<file path="config.mk">
export PLATFORM = ihp-sg13g2
export DESIGN_NAME = bfloat16_result_fifo
export DESIGN_NICKNAME = d
export VERILOG_FILES = /design/src/rtl/bfloat16_result_fifo.sv
export SDC_FILE = /design/constraint.sdc
export NUM_CORES = 1
export LEC_CHECK = 0
export BUFFER_PORTS_ARGS = -buffer_cell sg13g2_buf_2
export CELL_PAD_IN_SITES_DETAIL_PLACEMENT = 1
export CELL_PAD_IN_SITES_GLOBAL_PLACEMENT = 1
export CORE_ASPECT_RATIO = 1.5
export CORE_MARGIN = 22
export CORE_UTILIZATION = 55
export DETAILED_ROUTE_END_ITERATION = 10
export GPL_TIMING_DRIVEN = 0
export PLACE_DENSITY_LB_ADDON = 0.05
export SLEW_MARGIN = 25
export SYNTH_ARGS = -nofsm -noshare
export SYNTH_HDL_FRONTEND = slang
export SYNTH_SLANG_ARGS = --single-unit
</file>
<file path="constraint.sdc">
create_clock -name clock -period 4.5 [get_ports clock]
set_input_delay 0.9 -clock clock [delete_from_list [all_inputs] [get_ports clock]]
set_output_delay 0.9 -clock clock [all_outputs]
set_load 0.1 [all_outputs]
</file>
<file path="src/rtl/bfloat16_result_fifo.sv">
`default_nettype none
// ============================================================================
// Module   : bfloat16_result_fifo
// Purpose  : Result buffer behind the bfloat16 adder. A sum is captured on
//            each sum_ready_in pulse and stored in a first-word-fall-through
//            FIFO. The consumer reads it over a valid/ready handshake. Each
//            head entry is tagged with zero and inf/NaN classification flags.
// Ports    : clock, nreset         - clock (rising edge), async active-low reset
//            sum_in, sum_ready_in  - adder result and its one-cycle ready pulse
//            out_data, out_valid,
//            out_ready             - consumer handshake, head entry (FWFT)
//            out_is_zero           - out_data[14:0] == 0 (sign ignored)
//            out_is_special        - exponent out_data[14:7] == 8'hFF
//            count, full           - occupancy 0..DEPTH, and count == DEPTH
//            overflow,
//            clear_overflow        - sticky drop flag and its synchronous clear
// Option   : BF16_FIFO_STATS_EN adds the push_total (16b) and drop_total (8b)
//            saturating counters. They are cleared only by nreset.
// Revision : 1.0 - initial release
// ============================================================================
module bfloat16_result_fifo #(
    parameter  int DEPTH  = 8,
    localparam int ADDR_W = $clog2(DEPTH)
) (
    input  logic              clock,
    input  logic              nreset,
    input  logic [15:0]       sum_in,
    input  logic              sum_ready_in,
    output logic [15:0]       out_data,
    output logic              out_valid,
    input  logic              out_ready,
    output logic              out_is_zero,
    output logic              out_is_special,
    output logic [ADDR_W:0]   count,
    output logic              full,
    output logic              overflow,
    input  logic              clear_overflow
`ifdef BF16_FIFO_STATS_EN
    ,
    output logic [15:0]       push_total,
    output logic [7:0]        drop_total
`endif
);

    localparam logic [ADDR_W:0]   C_FULL_CNT = (ADDR_W + 1)'(DEPTH);
    localparam logic [ADDR_W-1:0] C_PTR_ONE  = ADDR_W'(1);

    // ------------------------------------------------------------------
    // State
    // ------------------------------------------------------------------
    logic [15:0]       mem_q [DEPTH];
    logic [ADDR_W-1:0] wr_ptr_q, wr_ptr_d;
    logic [ADDR_W-1:0] rd_ptr_q, rd_ptr_d;
    logic [ADDR_W:0]   count_q,  count_d;
    logic              overflow_q, overflow_d;

    logic              w_empty;
    logic              w_full;
    logic              w_push;
    logic              w_pop;
    logic              w_drop;
    logic [15:0]       w_head;

    // ------------------------------------------------------------------
    // Handshake decode. full/empty come from the count, not from the
    // pointers. When the FIFO is full, a pop in the same cycle frees the
    // slot for the incoming push, so no result is dropped.
    // ------------------------------------------------------------------
    always_comb begin
        w_empty = (count_q == '0);
        w_full  = (count_q == C_FULL_CNT);
        w_pop   = !w_empty && out_ready;
        w_push  = sum_ready_in && (!w_full || w_pop);
        w_drop  = sum_ready_in && w_full && !w_pop;
    end

    always_comb begin
        wr_ptr_d   = wr_ptr_q;
        rd_ptr_d   = rd_ptr_q;
        count_d    = count_q;
        overflow_d = overflow_q;

        // DEPTH is a power of two, so the pointers wrap by plain overflow.
        if (w_push) begin
            wr_ptr_d = wr_ptr_q + C_PTR_ONE;
        end
        if (w_pop) begin
            rd_ptr_d = rd_ptr_q + C_PTR_ONE;
        end

        unique case ({w_push, w_pop})
            2'b10:   count_d = count_q + 1'b1;
            2'b01:   count_d = count_q - 1'b1;
            default: count_d = count_q;
        endcase

        // If a drop and a clear happen in the same cycle, the drop wins.
        if (w_drop) begin
            overflow_d = 1'b1;
        end else if (clear_overflow) begin
            overflow_d = 1'b0;
        end
    end

    always_ff @(posedge clock or negedge nreset) begin
        if (!nreset) begin
            wr_ptr_q   <= '0;
            rd_ptr_q   <= '0;
            count_q    <= '0;
            overflow_q <= 1'b0;
        end else begin
            wr_ptr_q   <= wr_ptr_d;
            rd_ptr_q   <= rd_ptr_d;
            count_q    <= count_d;
            overflow_q <= overflow_d;
        end
    end

    // Storage has no reset. The count gates every read, so stale contents
    // are never visible.
    always_ff @(posedge clock) begin
        if (w_push) begin
            mem_q[wr_ptr_q] <= sum_in;
        end
    end

    // ------------------------------------------------------------------
    // Outputs. The head is read combinationally from storage and forced
    // to zero while the FIFO is empty. There is no bypass from sum_in.
    // ------------------------------------------------------------------
    always_comb begin
        w_head = w_empty ? 16'h0000 : mem_q[rd_ptr_q];
    end

    assign out_data       = w_head;
    assign out_valid      = !w_empty;
    assign out_is_zero    = (w_head[14:0] == 15'h0000);
    assign out_is_special = (w_head[14:7] == 8'hFF);
    assign count          = count_q;
    assign full           = w_full;
    assign overflow       = overflow_q;

`ifdef BF16_FIFO_STATS_EN
    // ------------------------------------------------------------------
    // Saturating activity counters. They are cleared by reset only.
    // ------------------------------------------------------------------
    logic [15:0] push_total_q, push_total_d;
    logic [7:0]  drop_total_q, drop_total_d;

    always_comb begin
        push_total_d = push_total_q;
        drop_total_d = drop_total_q;
        if (w_push && (push_total_q != 16'hFFFF)) begin
            push_total_d = push_total_q + 16'd1;
        end
        if (w_drop && (drop_total_q != 8'hFF)) begin
            drop_total_d = drop_total_q + 8'd1;
        end
    end

    always_ff @(posedge clock or negedge nreset) begin
        if (!nreset) begin
            push_total_q <= '0;
            drop_total_q <= '0;
        end else begin
            push_total_q <= push_total_d;
            drop_total_q <= drop_total_d;
        end
    end

    assign push_total = push_total_q;
    assign drop_total = drop_total_q;
`endif

endmodule
`default_nettype wire

</file>
* After elaboration in Yosys (flattened, before gate mapping)
Memories as Yosys holds them, arrays and structs flattened.
Index checks and enable logic that the tools add are counted.
** Cells by class
- Equal/unequal tests :: 4
- Reduce and logical (&&, ||, !) cells :: 12
- Muxes and demuxes :: 6
- $add $sub $neg :: 4
** Operators with widths (count)
- 2-to-1 mux 16 bit :: 1
- zero test 15 bit :: 1
- == test 8 bit (second input constant) :: 1
- case mux 4 bit (2 select lines) :: 1
- adder 3 x 1 -> 3 bit (second input constant) :: 2
- adder 4 x 1 -> 4 bit (second input constant) :: 1
- == test 4 bit (second input constant) :: 1
- logical AND 1 bit :: 4
- zero test 4 bit :: 1
- 2-to-1 mux 1 bit :: 4
- nonzero test 2 bit :: 2
- subtractor 4 x 1 -> 4 bit (second input constant) :: 1
- zero test 1 bit :: 3
- == test 2 x 1 -> 1 bit (second input constant) :: 1
- == test 2 bit (second input constant) :: 1
- logical OR 1 bit :: 1
** Storage, ports and cells
- Input bits :: 21
- Memories kept :: 1
- Output and inout bits :: 25
- Flip-flop bits (word level) :: 11
- Word-level logic and storage cells :: 31
- Bits in writable memories :: 128
** Memories
- mem_q :: words 8, bits a word 16, rd ports 1, clocked after Yosys merged registers in 0, write ports 1, RTL line 51 : logic [15:0] mem_q [DEPTH];

* Logic depth before layout (Yosys ltp)
Gate-level depths: netlist of the first run.
- Depth in word-level cells :: 7
- Mapped depth :: 9
- Mapped depth without buffers :: 6

* Least setup slack after synthesis of the first run
OpenSTA, ideal clock, no wires.
- Kind :: reg-to-output
- From :: register count_q[1], in the netlist count[1]
- To :: output out_is_zero
- Slack :: 0.914 ns
- Data arrival time :: 2.686 ns
- Stages on the path, launching flop included :: 8
- Cells stage by stage :: dfrbpq_1 > buf_16 > nor4_2 > inv_4 > o21ai_1 > nor4_1 > or4_1 > nor4_2
** Between the ends
- Word-level cells in the longest chain between the ends :: 3
** Ends and longest elaborated chain
- start: declaration :: RTL line 54 : logic [ADDR_W:0] count_q, count_d;
- start signal: assignment :: RTL line 114 : count_q <= count_d;
- zero test 4 bit :: RTL line 70 : w_empty = (count_q == '0);
- 2-to-1 mux 16 bit :: RTL line 132 : w_head = w_empty ? 16'h0000 : mem_q[rd_ptr_q];
- named net out_data[6] :: RTL line 29 : output logic [15:0] out_data,
- zero test 15 bit :: RTL line 137 : assign out_is_zero = (w_head[14:0] == 15'h0000);
- end: declaration :: RTL line 32 : output logic out_is_zero,
The timed path passes the listed nets, and every way through them passes these cells.

* Worst setup path in the final report of the first run
- From :: register count_q[1], in the netlist count[1]
- To :: output out_is_zero
** Between the ends
- Word-level cells in the longest chain between the ends :: 3
** Ends and longest elaborated chain (RTL line)
- zero test 4 bit :: 70
- 2-to-1 mux 16 bit :: 132
- zero test 15 bit :: 137
No other way between the ends.

==> impl_metrics.yaml, run 1 <==
setup_path:
  path_class: "flop to primary output"
  endpoint_kind: "primary output"
  path_cells: "buf_16, buf_1, nor4_2, inv_4, buf_8, buf_1, buf_16, buf_1, o21ai_1, nand4_1, nor4_2, buf_2"
  critPathArrivalTime_ns: 2.79
  max_stage_delay_ns: 0.48
  cp-start-kind: "flop"
  crit_buf_inv: 8
  cp_slowest_cell: "nor4_2"
  crit_required_ns: 3.60
  cpMostUsedCell: "buf_1"
  cpLargestDelayFamily: "buffers and inverters"
  crit_path_max_fanout: 8
timing:
  finalSetupViolCount: 0
  finalCritPeriodShare_pct: 82.0
  drv_fanout: 1
  max_freq_ghz: 0.271
  post-route-min-period_ns: 3.69
  hold_violations: 0
  relSlewSlack_pct: 79.2
  drv_slew: 0
  rsz0062_at_grt: "no"
  fin_tns_setup_ns: 0
  hold_slack_ns: 0.302
  setup_ws_ns: 0.808
  fin_skew_ns: 0.00615
  worst_slew_pin_slew_ns: 0.521
routing:
  final_antenna_net_count: 0
  avgViaCountPerCell: 6.09
  wl_mm: 26.0
  wl_metal2_mm: 14.6
  dr.pass1.iters: 4
  dr_wl_metal3_mm: 10.4
  route.detailed.wl_per_inst_microns: 35.5
  drc: 0
  drt_iter0_drc: 249
  route.metal4.wl_microns: 967
  vias: 4447
clocking:
  clk_pin_slew_ns: 0.03
  cts_num_sinks: 139
  cts_buffer_depth: 3
  cts_tree: "done"
  h-tree-depth: 5
  cts-root-buf: "buf_8"
  cts.repair.resized: 0
  clk_latency_ns: 0.37
  cts_made_buffers: 49
  cts_setup_buffers: 0
  hold_buffers: 0
pwr:
  switchingPower_mw: 2.15
  pwr-share-comb_pct: 37.6
  p_leak_nw: 486
  p_sw_share_pct: 31.5
  seqPwrFrac_pct: 40.2
  total_power_mw: 6.83
  power_density_nw_per_um2: 446
  p_int_mw: 4.68
  vdd_drop_max_v: 0.00647
  p_clk_share_pct: 22.2
floorplan:
  taps: 0
  pin_count: 46
  initial_core_util_pct: 55.9
  die-area_sq_um: 38000
  floorplan.rows: 48
  dieHeight_microns: 228
  die_x_microns: 167
  core_region_area_sq_um: 22200
placed_design:
  hpwl_mm: 19.0
  gp_congestion: 0.518
  portBuffers: 28
  place_ws_ns: 1.26
synth:
  avgSynthCellArea_sq_um: 25.3
  ys_seq_area_share_pct: 54.8
  synthesis.instances: 491
  ys_warn_count: 1
  synth.distinct_cells: 34
  ys_ff_latch: 139
  syn_area_sq_um: 12400
  synth_ff_type: "dfrbpq_1"
layout:
  nNetsFinal: 742
  final_util_pct: 69.0
  diodes: 0
  mostFrequentLayoutCells: "mux2_1 (159), dfrbpq_1 (139), tiehi (128)"
  syn_to_final_growth_pct: 23.5
  fillers: 1195
  multi_input_area_sq_um: 4790
  drive_gt1_share_pct: 15.8
  final_common_cell: "mux2_1"
  regArea_sq_um: 6810
job:
  cap_viol_max_count: 0
global_route:
  grt_pass1_wl_mm: 39.3
  grt_max_degree: 17
  grt-ovfl-total: 0
  track_usage_pct: 9.50
  antenna_found_initial: 0
  grt_pass1_vias: 4991
min_path:
  hold_path.class: "flop to flop"
status:
  violations: "max-fanout violations"
  status: "finished, violations left"
[cell type report]
| type | count | area share [%] |
|---|---|---|
| tie cells | 128 | 6.06 |
| repair buffers | 52 | 2.79 |
| flip-flops and latches | 139 | 44.4 |
| inverters | 13 | 0.521 |
| clock inverters | 11 | 0.391 |
| multi-input cells | 288 | 31.2 |
| clock buffers | 49 | 9.81 |
| plain buffers | 50 | 4.78 |
[state kept, by name, summed over array words and instances (netlist names)]
name	count
rd_ptr_q	3
wr_ptr_q	3
count	4
overflow	1
mem_q	128
[synthesized netlist by cell type (2+ instances only)]
cell type | number | area (sq um)
dfrbpq_1 | 139 | 6810
xnor2_1 | 7 | 102
nor3_1 | 8 | 72.6
mux4_1 | 23 | 876
nand2b_1 | 4 | 36.3
nand2_1 | 15 | 109
inv_2 | 2 | 14.5
nand4_1 | 5 | 54.4
nand3b_1 | 3 | 38.1
nor2_1 | 16 | 116
buf_8 | 12 | 283
buf_4 | 12 | 174
nor4_2 | 2 | 43.5
a21oi_1 | 7 | 63.5
mux2_1 | 159 | 2880
and2_1 | 8 | 72.6
inv_1 | 10 | 54.4
buf_1 | 18 | 131
a22oi_1 | 3 | 32.5
buf_16 | 2 | 90.7
buf_2 | 6 | 54.4
nand3_1 | 6 | 54.4
nor4_1 | 2 | 21.8
or2_1 | 2 | 18.1
o21ai_1 | 11 | 99.8
[layer usage]
layer   track usage (%)  vias to the layer above  part of all wire, %
Metal5                0                        -                0.073
Metal4            0.433                        3                  3.7
Metal3             13.5                      101                   40
Metal2             25.7                     2103                   56
Metal1                -                     2240                    -
[through the flow]
stage          instances  area, sq um
2_1_floorplan        618        13300
3_3_place_gp         646        13600
3_5_place_dp         670        13800
4_1_cts              730        15300
5_1_grt              730        15300
6_report             730        15300
[power by group through the flow]
stage | clock network [mW] | logic (mW) | registers (mW)
after detailed placement | 0 | 2.55 | 2.75
after global placement | 0 | 2.45 | 2.72
final | 1.52 | 2.57 | 2.74
after CTS | 1.53 | 2.58 | 2.75
after global routing | 1.59 | 2.70 | 2.80
after floorplan | 0 | 1.95 | 2.72
[cell families after synthesis]
kind of cell,synth area share (%)
muxes,30.3
other,0.0584
buffers and inverters,6.55
xor gates and xnor gates,0.818
DFF,54.8
and+or+nand+nor,5.77
AOI/OAI and AO/OA,1.68
[worst register-to-register path, stage delays in order, from the launching register on]
cell      delay [ns]
dfrbpq_1        0.21
buf_16          0.10
buf_1           0.14
nor4_2          0.48
inv_4           0.10
buf_8           0.10
buf_1           0.21
buf_16          0.14
buf_1           0.17
nand3_1         0.11
xnor2_1         0.10
[worst paths after layout]
| check | start | endpoint | slack [ns] | cells after the start |
|---|---|---|---|---|
| setup / recovery | count[1] | out_is_zero | 0.81 | 12 |
| hold / removal | overflow | overflow | 0.30 | 2 |
| setup reg to reg | count[1] | rd_ptr_q[1] | 2.51 | 10 |
| hold reg to reg | overflow | overflow | 0.30 | 2 |
| max in group asynchronous | nreset | wr_ptr_q[1] | 3.30 | 3 |
| min in group asynchronous | nreset | wr_ptr_q[2] | 0.88 | 2 |
Note: power is estimated with default switching activity, not from simulation.
==> run 2: changes to the inputs <==
CORE_UTILIZATION = 52   (was 55)
clock period = 3.6 ns   (was 4.5 ns; I/O delays follow)
==> run 2 against run 1 <==
  * The run still ends with max-fanout violations unresolved
  * Flip-flop and latch count unchanged
  * Register-to-register slack lost 0.87 ns
  * Hold slack worse by 0.0020 ns
  * Critical path depth down 2
  * Global-route usage decreased by 0.53 points
  * Combinational power is 24% higher
  * Wire length shrank 1.2%
  * Sequential power grew 25%
  * Final cell count down 0.14%
  * Via count is 0.20% lower
  * Sequential share of layout area about the same
==> impl_metrics.yaml, run 2 (same netlist as run 1, synthesis figures left out) <==
status:
  status: "finished, violations left"
  violations: "max-fanout violations"
pwr:
  pwr-share-comb_pct: 37.5
  p_clk_share_pct: 22.2
  p_leak_nw: 560
  power_density_nw_per_um2: 555
  seqPwrFrac_pct: 40.3
  p_int_mw: 5.85
  p_sw_share_pct: 31.2
  total_power_mw: 8.50
  switchingPower_mw: 2.65
  vdd_drop_max_v: 0.00898
clocking:
  cts_buffer_depth: 3
  cts_setup_buffers: 0
  clk_pin_slew_ns: 0.02
  cts-root-buf: "buf_8"
  cts.repair.resized: 0
  clk_latency_ns: 0.37
  cts_num_sinks: 139
  hold_buffers: 0
  cts_made_buffers: 49
  cts_tree: "done"
  h-tree-depth: 5
layout:
  largest_register_ffs: 128
  syn_to_final_growth_pct: 23.4
  regArea_sq_um: 6810
  fillers: 1267
  mostFrequentLayoutCells: "mux2_1 (159), dfrbpq_1 (139), tiehi (128)"
  multi_input_area_sq_um: 4790
  final_util_pct: 65.8
  regMostFlops: "mem_q"
  diodes: 0
  final_common_cell: "mux2_1"
  drive_gt1_share_pct: 15.8
  instances_no_fill: 729
  nNetsFinal: 741
  postLayoutCellArea_sq_um: 15300
floorplan:
  die_x_microns: 170
  taps: 0
  initial_core_util_pct: 53.3
  core_region_area_sq_um: 23300
  die-area_sq_um: 39700
  floorplan.rows: 49
  dieHeight_microns: 233
  pin_count: 46
placed_design:
  gp_congestion: 0.512
  dpl-instance-area_sq_um: 13800
  place_ws_ns: 0.606
  hpwl_mm: 19.0
  portBuffers: 28
  dp_cells: 669
global_route:
  track_usage_pct: 8.97
  grt-ovfl-total: 0
  grt_max_degree: 17
  antenna_found_initial: 0
  grt_pass1_vias: 4937
  grt_pass1_wl_mm: 38.7
timing:
  max_freq_ghz: 0.293
  fin_tns_setup_ns: 0
  finalSetupViolCount: 0
  hold_slack_ns: 0.300
  setup_ws_ns: 0.188
  drv_slew: 0
  worst_slew_pin_slew_ns: 0.543
  finalCritPeriodShare_pct: 94.8
  fin_skew_ns: 0.00646
  hold_violations: 0
  relSlewSlack_pct: 78.4
  post-route-min-period_ns: 3.41
  rsz0062_at_grt: "no"
  drv_fanout: 1
routing:
  final_antenna_net_count: 0
  drc: 0
  avgViaCountPerCell: 6.09
  drt_iter0_drc: 216
  route.metal4.wl_microns: 939
  wl_metal2_mm: 14.5
  wl_mm: 25.6
  dr_wl_metal3_mm: 10.2
  vias: 4438
  dr.pass1.iters: 4
  route.detailed.wl_per_inst_microns: 35.2
setup_path:
  path_class: "flop to primary output"
  endpoint_kind: "primary output"
  crit_required_ns: 2.88
  critPathArrivalTime_ns: 2.69
  crit_path_max_fanout: 8
  cp-start-kind: "flop"
job:
  cap_viol_max_count: 0
min_path:
  hold_path.class: "flop to flop"
==> run 2: area by class of cell <==
class	count	share of cell area [%]
Timing Repair Buffer	51	2.75
Sequential cell	139	44.4
Clock inverter	11	0.391
Inverter	13	0.521
Buffer	50	4.78
Multi-Input combinational cell	288	31.2
Tie cell	128	6.06
Clock buffer	49	9.82
==> run 2: worst paths after layout <==
kind / from / cells past startpoint / slack, ns / end
min: overflow / 2 / 0.30 / overflow
min reg2reg: overflow / 2 / 0.30 / overflow
max in group asynchronous: nreset / 2 / 2.75 / rd_ptr_q[1]
min in group asynchronous: nreset / 1 / 0.56 / wr_ptr_q[0]
max reg2reg: count[1] / 10 / 1.64 / rd_ptr_q[1]
max: rd_ptr_q[1] / 10 / 0.19 / out_is_zero
==> run 2: metal layers <==
layer	vias to the layer above	track usage [%]	share of wire, %
Metal3	101	12.6	40
Metal5	-	0	0.027
Metal4	2	0.293	3.7
Metal1	2231	-	-
Metal2	2104	24.3	56
==> run 2: power by group through the flow <==
stage	Sequential [mW]	Clock [mW]	Combinational (mW)
6_report	3.43	1.89	3.18
5_1_grt	3.49	1.97	3.39
4_1_cts	3.43	1.90	3.21
3_5_place_dp	3.44	0	3.18
3_3_place_gp	3.40	0	3.06
2_1_floorplan	3.40	0	2.44
==> run 2: worst max-delay path, cell delays in order (launching register included) <==
cell and delay [ns]:
dfrbpq_1 0.19, buf_4 0.13, buf_1 0.28, buf_4 0.21
buf_1 0.32, mux4_1 0.32, mux2_1 0.19, o21ai_1 0.11
nand4_1 0.16, nor4_2 0.14, buf_2 0.26
==> run 3: changes to the inputs <==
REMOVE_ABC_BUFFERS = 1   (was not set)
==> run 3 against run 2 <==
  * The run still ends with max-fanout violations unresolved
  * Sequential share of layout area rose by 1.3 points
  * Final cell count fell by 2.1%
  * Wire length fell by 9.7%
  * First-iteration DRC count fell by 34%
  * Global-route usage fell by 0.84 points
  * Count of clock-buffer cells in the layout did not move
  * Hold slack got worse by 0.0056 ns
  * Critical endpoint unchanged
  * Largest cell class unchanged
  * Largest power group unchanged
==> impl_metrics.yaml, run 3 (same netlist as run 1, synthesis figures left out) <==
clocking:
  cts_buffer_depth: 3
  cts_made_buffers: 49
  cts-root-buf: "buf_8"
  cts_setup_buffers: 0
  clk_latency_ns: 0.36
  clk_pin_slew_ns: 0.02
  cts_tree: "done"
  cts.repair.resized: 0
  hold_buffers: 0
  h-tree-depth: 5
  cts_num_sinks: 139
timing:
  finalCritPeriodShare_pct: 90.5
  hold_violations: 0
  max_freq_ghz: 0.307
  worst_slew_pin_slew_ns: 0.513
  finalSetupViolCount: 0
  post-route-min-period_ns: 3.26
  fin_skew_ns: 0.00548
  drv_fanout: 1
  drv_slew: 0
  fin_tns_setup_ns: 0
  rsz0062_at_grt: "no"
  relSlewSlack_pct: 79.5
floorplan:
  pin_count: 46
  dieHeight_microns: 233
  floorplan.rows: 49
  initial_core_util_pct: 53.3
  taps: 0
  core_region_area_sq_um: 23300
  die-area_sq_um: 39700
  die_x_microns: 170
global_route:
  grt_pass1_wl_mm: 35.8
  grt.metal3_usage_pct: 12.9
  track_usage_pct: 8.13
  grt_pass1_vias: 4810
  use_metal4_pct: 0
  busiest_layer: "Metal2"
  grt_max_degree: 17
  use_metal2_pct: 20.5
  grt-ovfl-total: 0
  antenna_found_initial: 0
routing:
  avgViaCountPerCell: 5.94
  drc: 0
  drt_iter0_drc: 143
  final_antenna_net_count: 0
  wl_mm: 23.1
  vias: 4239
  dr.pass1.iters: 4
  route.detailed.wl_per_inst_microns: 32.4
min_path:
  min-delay-start: "overflow"
  hold_path.class: "flop to flop"
setup_path:
  r2r_start: "count[2]"
  path_class: "flop to primary output"
  critPathArrivalTime_ns: 2.54
  cp-start-kind: "flop"
  crit_required_ns: 2.88
  endpoint_kind: "primary output"
  worstSetupStartpoint: "count[2]"
  crit_path_max_fanout: 8
layout:
  regMostFlops: "mem_q"
  instances_no_fill: 714
  drive_gt1_share_pct: 14.0
  largest_register_ffs: 128
  mostFrequentLayoutCells: "mux2_1 (159), dfrbpq_1 (139), tiehi (128)"
  final_common_cell: "mux2_1"
  syn_to_final_growth_pct: 19.8
  nNetsFinal: 726
  final_util_pct: 63.9
  diodes: 0
placed_design:
  gp_congestion: 0.515
  hpwl_mm: 17.1
  portBuffers: 45
  dp_cells: 654
job:
  cap_viol_max_count: 0
status:
  violations: "max-fanout violations"
  status: "finished, violations left"
pwr:
  vdd_drop_max_v: 0.0117
  p_leak_nw: 576
  power_density_nw_per_um2: 556
  total_power_mw: 8.26
[run 3: cell types whose count changed in the layout (fill, tap and decap cells not counted), sizes merged]
cell / change
buf: -15
[run 3: area by class of cell]
type | instances | area (sq um)
fillers | 1303 | 8420
flip-flops and latches | 139 | 6810
multi-input cells | 288 | 4790
clock buffers | 49 | 1500
tie cells | 128 | 929
repair buffers | 86 | 706
inverters | 13 | 79.8
clock inverters | 11 | 59.9
[run 3: metal layers]
metal,share of wire [%],wire length [microns]
Metal2,55,12700
Metal3,44,10200
Metal4,0.87,201
Metal5,0,0
[run 3: path summary, 6_finish.rpt]
check                              end  slack (ns)  cells past startpoint
min                           overflow        0.29                      2
min in group asynchronous  wr_ptr_q[1]        0.56                      1
max                        out_is_zero        0.34                     10
max in group asynchronous     count[1]        2.72                      2
max reg2reg                mem_q[3][7]        1.43                      8
min reg2reg                   overflow        0.29                      2
[run 3: worst max-delay path, stage by stage (launching register included)]
cell and delay [ns]:
dfrbpq_1 0.18, buf_1 0.15, nor4_2 0.47, inv_4 0.11
buf_1 0.21, buf_1 0.15, buf_1 0.14, o21ai_1 0.07
nand4_1 0.22, nor4_2 0.19, buf_2 0.27
[run 3: stage by stage]
| step | hold WS (ns) | instance area (sq um) | setup WS (ns) |
|---|---|---|---|
| after floorplan | 0.278 | 12600 | -0.274 |
| after global placement | 0.284 | 13000 | 0.0230 |
| after detailed placement | 0.294 | 13300 | 0.756 |
| after CTS | 0.302 | 14900 | 0.259 |
| after global routing | 0.325 | 14900 | 0.0540 |
| final | 0.294 | 14900 | 0.344 |
[run 3: report_power, final]
part           internal [mW]  switching (mW)
sequential              3.15           0.274
combinational           1.26            1.71
clock                   1.32           0.555
total                   5.73            2.54
